## src/rtl/pi_spi_master.sv

```systemverilog
// pi_spi_master: SPI mode-0 master that issues PI-bus frames (4-byte header, then len data bytes).
// Define PI_MST_DUMMY_EN to insert one all-ones turnaround byte after the header on reads with len>0.
module pi_spi_master #(
  parameter int CLK_DIV = 2,
  parameter int GAP_CYC = 4
) (
  input  logic        clk,
  input  logic        sys_rst,
  input  logic        start,
  input  logic        rd,
  input  logic [7:0]  cmd,
  input  logic [23:0] addr,
  input  logic [15:0] len,
  output logic        busy,
  output logic        done,
  input  logic [7:0]  tx_data,
  input  logic        tx_valid,
  output logic        tx_ready,
  output logic [7:0]  rx_data,
  output logic        rx_valid,
  output logic        spi_ss,
  output logic        spi_sck,
  output logic        spi_mosi,
  input  logic        spi_miso
);

  localparam int MAXC = (CLK_DIV > GAP_CYC) ? CLK_DIV : GAP_CYC;
  localparam int CW   = (MAXC > 1) ? $clog2(MAXC) : 1;
  localparam logic [CW-1:0] DIV_LAST = CW'(CLK_DIV - 1);
  localparam logic [CW-1:0] GAP_LAST = CW'(GAP_CYC - 1);

  typedef enum logic [3:0] {
    S_IDLE,
    S_SETUP,
    S_HDR,
`ifdef PI_MST_DUMMY_EN
    S_DUMMY,
`endif
    S_DWAIT,
    S_DATA,
    S_FINISH,
    S_GAP
  } state_t;

  state_t      state_q, state_d;
  logic [CW-1:0] cnt_q, cnt_d;
  logic [4:0]  bit_q, bit_d;
  logic [31:0] sh_q, sh_d;
  logic [7:0]  rxsh_q, rxsh_d;
  logic [15:0] bytes_q, bytes_d;
  logic        rd_q, rd_d;
  logic        ss_q, ss_d;
  logic        sck_q, sck_d;
  logic        mosi_q, mosi_d;
  logic        busy_q, busy_d;
  logic        done_q, done_d;
  logic        rx_valid_q, rx_valid_d;
  logic [7:0]  rx_data_q, rx_data_d;
  logic        rx_pend_q, rx_pend_d;
  logic        tick;
  logic        in_shift;

  assign tick = (cnt_q == DIV_LAST);

`ifdef PI_MST_DUMMY_EN
  assign in_shift = (state_q == S_HDR) || (state_q == S_DATA) || (state_q == S_DUMMY);
`else
  assign in_shift = (state_q == S_HDR) || (state_q == S_DATA);
`endif

  always_comb begin
    state_d    = state_q;
    cnt_d      = cnt_q;
    bit_d      = bit_q;
    sh_d       = sh_q;
    rxsh_d     = rxsh_q;
    bytes_d    = bytes_q;
    rd_d       = rd_q;
    ss_d       = ss_q;
    sck_d      = sck_q;
    mosi_d     = mosi_q;
    busy_d     = busy_q;
    done_d     = 1'b0;
    rx_valid_d = 1'b0;
    rx_data_d  = rx_data_q;
    rx_pend_d  = 1'b0;
    tx_ready   = 1'b0;

    // rx_pend marks the edge that captured the 8th data bit; publish one cycle later
    if (rx_pend_q) begin
      rx_valid_d = 1'b1;
      rx_data_d  = rxsh_q;
    end

    if (in_shift) begin
      if (!tick) begin
        cnt_d = cnt_q + 1'b1;
      end else begin
        cnt_d = '0;
        sck_d = ~sck_q;
        if (!sck_q) begin
          rxsh_d = {rxsh_q[6:0], spi_miso};
          if (state_q == S_DATA && rd_q && bit_q == 5'd0) rx_pend_d = 1'b1;
        end else if (bit_q != 5'd0) begin
          bit_d  = bit_q - 1'b1;
          sh_d   = sh_q << 1;
          mosi_d = sh_q[30];
        end else begin
          mosi_d = 1'b0;
          bit_d  = 5'd7;
          if (state_q == S_HDR) begin
            if (bytes_q == 16'd0) begin
              state_d = S_FINISH;
            end
`ifdef PI_MST_DUMMY_EN
            else if (rd_q) begin
              state_d = S_DUMMY;
              sh_d    = '1;
              mosi_d  = 1'b1;
            end
`endif
            else begin
              state_d = S_DWAIT;
            end
          end else if (state_q == S_DATA) begin
            bytes_d = bytes_q - 16'd1;
            state_d = (bytes_q == 16'd1) ? S_FINISH : S_DWAIT;
          end else begin
            state_d = S_DWAIT;
          end
        end
      end
    end else begin
      case (state_q)
        S_IDLE: begin
          if (start) begin
            rd_d    = rd;
            bytes_d = len;
            sh_d    = {cmd, addr};
            mosi_d  = cmd[7];
            ss_d    = 1'b0;
            busy_d  = 1'b1;
            cnt_d   = '0;
            bit_d   = 5'd31;
            state_d = S_SETUP;
          end
        end
        S_SETUP: begin
          if (tick) begin
            cnt_d   = '0;
            state_d = S_HDR;
          end else begin
            cnt_d = cnt_q + 1'b1;
          end
        end
        S_DWAIT: begin
          if (rd_q) begin
            sh_d    = '0;
            mosi_d  = 1'b0;
            cnt_d   = '0;
            bit_d   = 5'd7;
            state_d = S_DATA;
          end else if (tx_valid) begin
            tx_ready = 1'b1;
            sh_d     = {tx_data, 24'h0};
            mosi_d   = tx_data[7];
            cnt_d    = '0;
            bit_d    = 5'd7;
            state_d  = S_DATA;
          end
        end
        S_FINISH: begin
          if (tick) begin
            ss_d    = 1'b1;
            done_d  = 1'b1;
            busy_d  = 1'b0;
            cnt_d   = '0;
            state_d = S_GAP;
          end else begin
            cnt_d = cnt_q + 1'b1;
          end
        end
        S_GAP: begin
          if (cnt_q == GAP_LAST) begin
            cnt_d   = '0;
            state_d = S_IDLE;
          end else begin
            cnt_d = cnt_q + 1'b1;
          end
        end
        default: state_d = S_IDLE;
      endcase
    end
  end

  always_ff @(posedge clk) begin
    if (sys_rst) begin
      state_q    <= S_IDLE;
      cnt_q      <= '0;
      bit_q      <= '0;
      sh_q       <= '0;
      rxsh_q     <= '0;
      bytes_q    <= '0;
      rd_q       <= 1'b0;
      ss_q       <= 1'b1;
      sck_q      <= 1'b0;
      mosi_q     <= 1'b0;
      busy_q     <= 1'b0;
      done_q     <= 1'b0;
      rx_valid_q <= 1'b0;
      rx_data_q  <= '0;
      rx_pend_q  <= 1'b0;
    end else begin
      state_q    <= state_d;
      cnt_q      <= cnt_d;
      bit_q      <= bit_d;
      sh_q       <= sh_d;
      rxsh_q     <= rxsh_d;
      bytes_q    <= bytes_d;
      rd_q       <= rd_d;
      ss_q       <= ss_d;
      sck_q      <= sck_d;
      mosi_q     <= mosi_d;
      busy_q     <= busy_d;
      done_q     <= done_d;
      rx_valid_q <= rx_valid_d;
      rx_data_q  <= rx_data_d;
      rx_pend_q  <= rx_pend_d;
    end
  end

  assign busy     = busy_q;
  assign done     = done_q;
  assign rx_data  = rx_data_q;
  assign rx_valid = rx_valid_q;
  assign spi_ss   = ss_q;
  assign spi_sck  = sck_q;
  assign spi_mosi = mosi_q;

endmodule

```

## config.mk

```make
export PLATFORM = ihp-sg13g2
export DESIGN_NAME = pi_spi_master
export DESIGN_NICKNAME = d
export VERILOG_FILES = /design/src/rtl/pi_spi_master.sv
export SDC_FILE = /design/constraint.sdc
export NUM_CORES = 1
export LEC_CHECK = 0
export BUFFER_PORTS_ARGS = -buffer_cell sg13g2_buf_2
export CAP_MARGIN = 20
export CORE_AREA = 18 18 191 194
export DETAILED_ROUTE_END_ITERATION = 8
export DIE_AREA = 0 0 209 212
export GPL_TIMING_DRIVEN = 1
export PLACE_DENSITY = 0.51
export REMOVE_ABC_BUFFERS = 1
export SLEW_MARGIN = 15
export SYNTH_ARGS = -nofsm -noshare
export SYNTH_HDL_FRONTEND = slang
export SYNTH_SLANG_ARGS = --single-unit
```

## constraint.sdc

```tcl
create_clock -name clk -period 1.6 [get_ports clk]
set_clock_uncertainty 0.05 [all_clocks]
set_input_delay 0.08 -clock clk [delete_from_list [all_inputs] [get_ports clk]]
set_output_delay 0.08 -clock clk [all_outputs]
set_load 0.05 [all_outputs]
```

# After elaboration in Yosys (flattened, before gate mapping)
# Index checks and enable logic that the tools add are counted.
# W data, S select, Z words.
# totals
register_bits	82
in_bits	62
out_inout_bits	15
word_cells	134
# op_classes
addsub	3
eq_ne	21
n_mux	67
n_bitwise	4
reduce_logical	24
# op_table
cell	n
$mux W31	7
$mux W16	8
$pmux W31 S2	1
$mux W4	11
$mux W5	7
$pmux W4 S5	1
$mux W1	18
$eq A16 B1 Y1 const B	1
$logic_not A16 Y1	1
$sub A16 B1 Y16 const B	1
$ne A2 B2 Y1 const B	7
$eq A4 B3 Y1 const B	3
$mux W2	6
$pmux W5 S2	1
$reduce_bool A5 Y1	2
$mux W3	3
$reduce_and A3 Y1	3
$eq A4 B2 Y1 const B	2
$pmux W2 S4	1
$reduce_and A8 Y1	1
$reduce_and A7 Y1	1
$ne A3 B3 Y1 const B	2
$pmux W1 S2	3
$reduce_and A6 Y1	1
other kinds (20)	27

# Depth between registers and ports, before layout
# Gate-level depths: netlist (run 1).
# depth
word_depth	8
depth_mapped	9
ltp_nobuf	5

# Worst setup path before layout (run 1)
# No wires, ideal clock.
# synth_path
kind	reg-to-reg
from	register sck_q (netlist: spi_sck)
to	register sh_q[18]
setup_time_ns	0.118
arrival_time_ns	1.201
required_ns	1.432
slack_ns	0.231
stages_incl_launch_ff	9
n_path_buf	3
synth_period_minus_slack_ns	1.369
cell_sequence	dfrbpq_1 > nand3b_1 > buf_1 > nand2b_1 > o21ai_1 > nand3b_1 > buf_8 > buf_16 > mux2_1
# synth_via
elab_chain_cells	2
# synth_lines
item	line	source
from (decl)	53	logic sck_q, sck_d;
from (signal assigned)	222	sck_q <= sck_d;
$ne A2 B2 Y1 (no line)	-	
$reduce_and A6 Y1 (no line)	-	
to (signal assigned)	201	sh_q <= '0;
to (signal assigned)	217	sh_q <= sh_d;
to (decl)	48	logic [31:0] sh_q, sh_d;
# No other way between the ends.
# A chain may end at the register's enable or synchronous reset.

# Worst setup path in the final report (run 1)
# layout_path
from	register state_q[2]
to	register sh_q[8]
# layout_via
elab_chain_cells	4
elab_cells_between_ends	14
cone_classes	eq/ne: 8; mux: 2; reduce/logical: 4
# layout_lines
item	line	source
from (decl)	45	state_t state_q, state_d;
from (signal assigned)	214	state_q <= state_d;
$eq A4 B2 Y1 or $eq A4 B3 Y1 (tied branches)	68	assign in_shift = (state_q == S_HDR) || (state_q == S_DATA);
$logic_or A1 B1 Y1	68	
$ne A4 B4 Y1 (no line), or another cell as far along	-	
$reduce_and A6 Y1 (no line)	-	
# Several ways; a longest one is shown, not always the timed one.

==> results of run 1 <==
## area by class of cell
type                    instances  share of cell area
multi-input cells             433              0.3846
inverters                      15            0.007229
flip-flops and latches         81              0.3513
clock inverters                15            0.007229
clock buffers                  17             0.06635
tie cells                      81             0.05205
repair buffers                164              0.1312
## logic make-up (layout without fill, tap and decap cells)
family / count (synthesis) / after routing
DFF: 81 / 81
xor gates and xnor gates: 1 / 1
other: 1 / 81
AOI/OAI and AO/OA: 139 / 139
buffers and inverters: 71 / 211
and+or+nand+nor: 256 / 256
muxes: 37 / 37
## state kept, by name, summed over array words and instances, names as in the netlist, 2 cells and up
register and cells:
bit_q 5, rx_data 8, cnt_q 2, bytes_q 16
sh_q 31, state_q 3, rxsh_q 8
## placed cells by master, fill, tap and decap left out, types with 9 or more instances in the layout
cell / n
buf_2: 86
dfrbpq_1: 81
tiehi: 81
a21oi_1: 72
nand2_1: 68
buf_1: 63
o21ai_1: 37
mux2_1: 37
nor2b_1: 36
nand3_1: 31
inv_1: 30
nor2_1: 26
nand2b_1: 25
nor3_1: 22
buf_16: 16
a22oi_1: 13
and2_1: 10
dlygate4sd3_1: 10
a221oi_1: 9
## layer usage
layer / vias to the layer above / global-route usage / part of all wire
Metal3: 82 / 0.09358 / 0.45
Metal1: 2444 / - / -
Metal4: 7 / 0 / 0.021
Metal5: - / 0 / 0.00075
Metal2: 2020 / 0.1395 / 0.53
## power by group
group | internal (uW) | switching [uW] | total [uW]
Combinational | 1260 | 1470 | 2730
Sequential | 3390 | 214 | 3610
Clock | 1520 | 711 | 2240
Total | 6180 | 2400 | 8580
## path summary, 6_finish.rpt
check	start	to	depth (start not counted)
max	state_q[2]	sh_q[8]	8
min	len[4]	bytes_q[4]	4
max reg2reg	state_q[2]	sh_q[8]	8
min reg2reg	spi_mosi	spi_mosi	2
## critical path, delay by kind of cell, from the launching register on
| family | cells | cell delay [ns] |
|---|---|---|
| mux | 1 | 0.12 |
| compound gates | 1 | 0.10 |
| buf+inv | 4 | 0.60 |
| flops | 1 | 0.24 |
| simple gates | 2 | 0.24 |
## repair_timing
item / CTS / global route
endpoints found under the hold margin: 9 / 0
endpoints found under the setup margin: 0 / 9
resized for setup: 0 / 3
hold buffers: 10 / 0
setup buffers: 0 / 3
## per-stage QoR
step / TNS [ns] / setup WS, ns / cell area, sq um / utilization
detailed placement: 0 / 0.08944 / 10260 / 0.3426
global route: 0 / 0.03731 / 11290 / 0.3770
finish: 0 / 0.1347 / 11290 / 0.3770
floorplan: -23.19 / -0.6664 / 8978 / -
CTS: 0 / 0.02020 / 11260 / 0.3757
global placement: 0 / 0.1434 / 10260 / 0.3426
==> summary.txt, run 1 <==
CTS
  • CTS tree: built
  • Clk slew on worst S/H paths: 0.03 ns
  • H-tree depth: 4
  • Root Buffer: buf_8
  • Clk Latency, worst-skew pair: 0.30 ns
  • Longest Clk Path Bufs: 2
  • CTS Buf Count: 17
  • Clk sink count: 81

Routing
  • Routed Antenna Nets: 0
  • DR WL/cell: 23.23 um
  • First drt pass iteration count: 4
  • Total Wirelength: 18.72 mm
  • Metal3 routed WL: 8.399 mm
  • Metal4 WL: 396 um
  • Initial DRC Count: 262
  • Via count: 4553
  • Drt via density: 5.649
  • Drt drc: 0
  • Metal2 WL: 9.911 mm

Cells and area
  • Nets: 855
  • Number of diodes: 0
  • Area Overhead vs Synth: 23.56%
  • Register Area: 0.003968 sq mm
  • FILL cells: 1968
  • Multi-input gate area: 0.004344 sq mm
  • Non-Filler Instances: 806
  • Fraction of layout cells with a size suffix above 1: 0.1476

Yosys
  • Mapped cell area: 0.009141 sq mm
  • Area leader, netlist: dfrbpq_1
  • Seq/Total Area, Yosys: 0.4341
  • Ys flop type: dfrbpq_1
  • Avg Synthesized Cell Area: 15.60 sq um
  • Post-synthesis xor/xnor area fraction: 0.001588
  • Post-synthesis compound-gate area fraction: 0.1494
  • Synth Instances: 586
  • Post-synthesis mux area share: 0.07345
  • Seq cells post-synth: 81
  • Area share of the largest cell type after synthesis: 0.4341
  • Count leader, synth: dfrbpq_1
  • Post-synthesis simple-gate area fraction: 0.2503
  • Largest family of logic cells by synthesized area: simple AND/OR/NAND/NOR gates
  • Top cells by count, synth: dfrbpq_1, a21oi_1, nand2_1
  • Area contributors post-synth: dfrbpq_1, mux2_1, a21oi_1
  • Ys Warns: 1
  • Unique masters post-synth: 35

STA
  • Slew HR: 0.8696
  • F_max: 682.4 MHz
  • Setup violators final: 0
  • Ratio of final minimum period to clock period: 0.9158
  • Final hold vios: 0
  • Max Slew Vio Count: 0
  • Max-fanout violation count: 1
  • Slew @ Worst Pin: 0.3269 ns
  • Hold WS: 0.02253 ns
  • Tmin final: 1.465 ns
  • Unrepaired setup endpoints after global routing: false

Pwr
  • Leakage: 1.215 uW
  • Total power: 8577 uW
  • IR drop worst, VDD: 10.34 mV
  • Power Dens Cells: 759.4 mW/mm^2

Global routing
  • Initial antenna violation count: 0
  • Grt ovf: 0
  • Vias in the first global route: 4673
  • Pin count of the biggest net entering global routing: 17
  • All-Layer GR Usage: 0.05695
  • Global-route wire length before repair: 29.17 mm

Placement
  • Gp weighted congestion: 0.5128
  • HPWL after DPL: 14.55 mm
  • # port buffers: 76
  • Placed cell count: 761

Setup path
  • Critical Path RT: 1.73 ns
  • Crit path kind: register to register
  • Crit-path max FO: 8
  • Setup crit start kind: register
  • Crit-path cells: buf_2, nand3b_1, buf_4, buf_2, buf_1, nand3_1, a21oi_1, mux2_1
  • Largest stage delay, worst path: 0.24 ns
  • Worst path arrival time: 1.60 ns
  • Crit. End Element: register
  • FF-to-FF setup slack: 0.13 ns
  • Critical path's slowest cell: dfrbpq_1
  • Critical Path Most Common Cell: buf_2

Worst hold path
  • Worst hold path class: primary input to register

Die
  • Initial Utilization: 0.3051
  • Top Ports: 77
  • Die width: 209 um
  • Chip height: 212 um
  • Placeable Area: 0.02996 sq mm
  • Tapcell Cnt: 0
  • # rows: 46
  • DIE AREA: 0.04431 sq mm

Outcome
  • Failing checks: max-fanout violations
  • Status: finished with violations

Job
  • Max cap viols: 0
(Power assumes the default switching activity.)
==> run 2, diff against run 1 <==
--- a/config.mk
+++ b/config.mk
@@ -13,6 +13,7 @@
 export GPL_TIMING_DRIVEN = 1
 export PLACE_DENSITY = 0.51
 export REMOVE_ABC_BUFFERS = 1
+export SETUP_SLACK_MARGIN = 0.3
 export SLEW_MARGIN = 15
 export SYNTH_ARGS = -nofsm -noshare
 export SYNTH_HDL_FRONTEND = slang
==> run 2 against run 1 <==
The flow still finishes with violations (max-fanout violations). Final area increased by 4.9%. Core utilization rose by 1.9 points. Sequential share of layout area down 1.6 points. Worst setup slack better by 0.21 ns. Worst hold slack about the same. Flip-flop and latch count did not move. Critical endpoint is now sh_q[22].
==> summary.txt, run 2 (same netlist as run 1, synthesis figures left out) <==
Outcome
  • Status: finished with violations
  • Failing checks: max-fanout violations

Global routing
  • Vias in the first global route: 4725
  • Grt ovf: 0
  • Global-route wire length before repair: 29.58 mm
  • Pin count of the biggest net entering global routing: 17
  • All-Layer GR Usage: 0.05764
  • Initial antenna violation count: 0

Placement
  • HPWL after DPL: 14.55 mm
  • # port buffers: 76
  • Place WS: 0.08944 ns
  • Post-DP Area: 0.01026 sq mm
  • Placed cell count: 761
  • Gp weighted congestion: 0.5128

Cells and area
  • Multi-input gate area: 0.004404 sq mm
  • Fraction of layout cells with a size suffix above 1: 0.1988
  • Register Area: 0.003979 sq mm
  • Area Overhead vs Synth: 29.67%
  • FILL cells: 1931
  • Max reg flops: 31
  • Fin util: 0.3956
  • Largest reg by FF count: sh_q
  • Nets: 884
  • Number of diodes: 0
  • Commonest non-fill, non-tap cell in the layout: buf_2
  • Non-Filler Instances: 835
  • Final Instance Area: 0.01185 sq mm
  • Regs by FF count: sh_q (31), bytes_q (16)
  • Most frequent cells in the layout: buf_2, tiehi, dfrbpq_1

Pwr
  • Leakage: 1.193 uW
  • Power Dens Cells: 767.8 mW/mm^2
  • IR drop worst, VDD: 12.81 mV

Routing
  • Via count: 4647
  • Total Wirelength: 19.21 mm
  • DR WL/cell: 23.00 um
  • Drt drc: 0
  • Routed Antenna Nets: 0
  • Drt via density: 5.565
  • First drt pass iteration count: 4
  • Initial DRC Count: 338

Setup path
  • Crit-path cells: buf_1, buf_1, a22oi_1, o21ai_1, nand3b_1, buf_4, buf_8, buf_8, mux2_1
  • Critical path's slowest cell: dfrbpq_2
  • FF-to-FF setup slack: 0.35 ns
  • Crit-path max FO: 7
  • Critical Path RT: 1.73 ns
  • Crit path kind: register to register
  • Largest stage delay, worst path: 0.21 ns
  • Buffers plus inverters on the worst setup path: 5
  • Worst path arrival time: 1.38 ns
  • Setup crit start kind: register
  • Crit. End Element: register
  • CP top delay family: buffers and inverters

STA
  • Max-fanout violation count: 1
  • Setup slack after layout: 0.3457 ns
  • Setup violators final: 0
  • Max Slew Vio Count: 0
  • Slew @ Worst Pin: 0.2375 ns
  • Slew HR: 0.9053
  • Final hold vios: 0
  • Unrepaired setup endpoints after global routing: true
  • Tmin final: 1.254 ns
  • Ratio of final minimum period to clock period: 0.7839
  • F_max: 797.3 MHz

CTS
  • Root Buffer: buf_8
  • H-tree depth: 4
  • Clk slew on worst S/H paths: 0.03 ns
  • Clk Latency, worst-skew pair: 0.30 ns
  • Clk sink count: 81
  • Longest Clk Path Bufs: 2
  • CTS Buf Count: 17
  • CTS tree: built

Die
  • Top Ports: 77
  • Tapcell Cnt: 0
  • Initial Utilization: 0.3051
  • Chip height: 212 um
  • Die width: 209 um
  • # rows: 46
  • DIE AREA: 0.04431 sq mm
  • Placeable Area: 0.02996 sq mm

Worst hold path
  • Worst hold path class: primary input to register

Job
  • Max cap viols: 0
-- run 2: cell count changes in the layout (fill, tap and decap cells not counted), moves of 3 or more --
| cell | previous run | this run |
|---|---|---|
| dfrbpq_2 | 0 | 6 |
| nor4_2 | 3 | 6 |
| dfrbpq_1 | 81 | 75 |
| nor4_1 | 6 | 3 |
| buf_2 | 86 | 100 |
| buf_4 | 4 | 10 |
| buf_8 | 2 | 13 |
-- run 2: power breakdown --
part	internal, uW	total [uW]	switching [uW]
sequential	3400	3620	215
combinational	1660	3250	1580
clock	1520	2240	713
-- run 2: worst min-delay path: stages --
cell and delay, ns:
buf_2 0.06, mux2_1 0.11, nand2_1 0.04, a21oi_1 0.05
-- run 2: final cells by class --
type | count | share of cell area
Sequential cell | 81 | 0.3357
Clock buffer | 17 | 0.06322
Tie cell | 81 | 0.04959
Timing Repair Buffer | 193 | 0.1662
Clock inverter | 15 | 0.006888
Multi-Input combinational cell | 433 | 0.3715
Inverter | 15 | 0.006888
-- run 2: timing repair --
action | CTS | global route
pin swaps | 8 | 22
hold buffers | 9 | 0
endpoints found under the setup margin | 60 | 65
hold endpoints to repair | 9 | 0
resized for setup | 26 | 42
setup buffers | 11 | 22
-- run 2: routing by layer --
| layer | wire, um | up-vias | global-route usage | part of all wire |
|---|---|---|---|---|
| Metal3 | 8474 | 102 | 0.09373 | 0.44 |
| Metal5 | 0 | - | 0 | 0 |
| Metal2 | 10180 | 2049 | 0.1426 | 0.53 |
| Metal1 | - | 2496 | - | - |
| Metal4 | 559 | 0 | 0 | 0.029 |
-- run 2: path summary, 6_finish.rpt --
| path | start | to | depth (start not counted) |
|---|---|---|---|
| hold reg to reg | spi_mosi | spi_mosi | 2 |
| hold / removal | len[4] | bytes_q[4] | 4 |
| setup / recovery | state_q[0] | sh_q[22] | 9 |
| setup reg to reg | state_q[0] | sh_q[22] | 9 |
-- run 2: through the flow --
step,hold slack [ns],total power (uW),TNS (ns)
5_1_grt,0.005648,9574,0
4_1_cts,0.0007039,8803,0
3_3_place_gp,0.2127,6298,0
3_5_place_dp,0.2191,6329,0
6_report,0.02237,9101,0
2_1_floorplan,0.08272,5515,-23.19
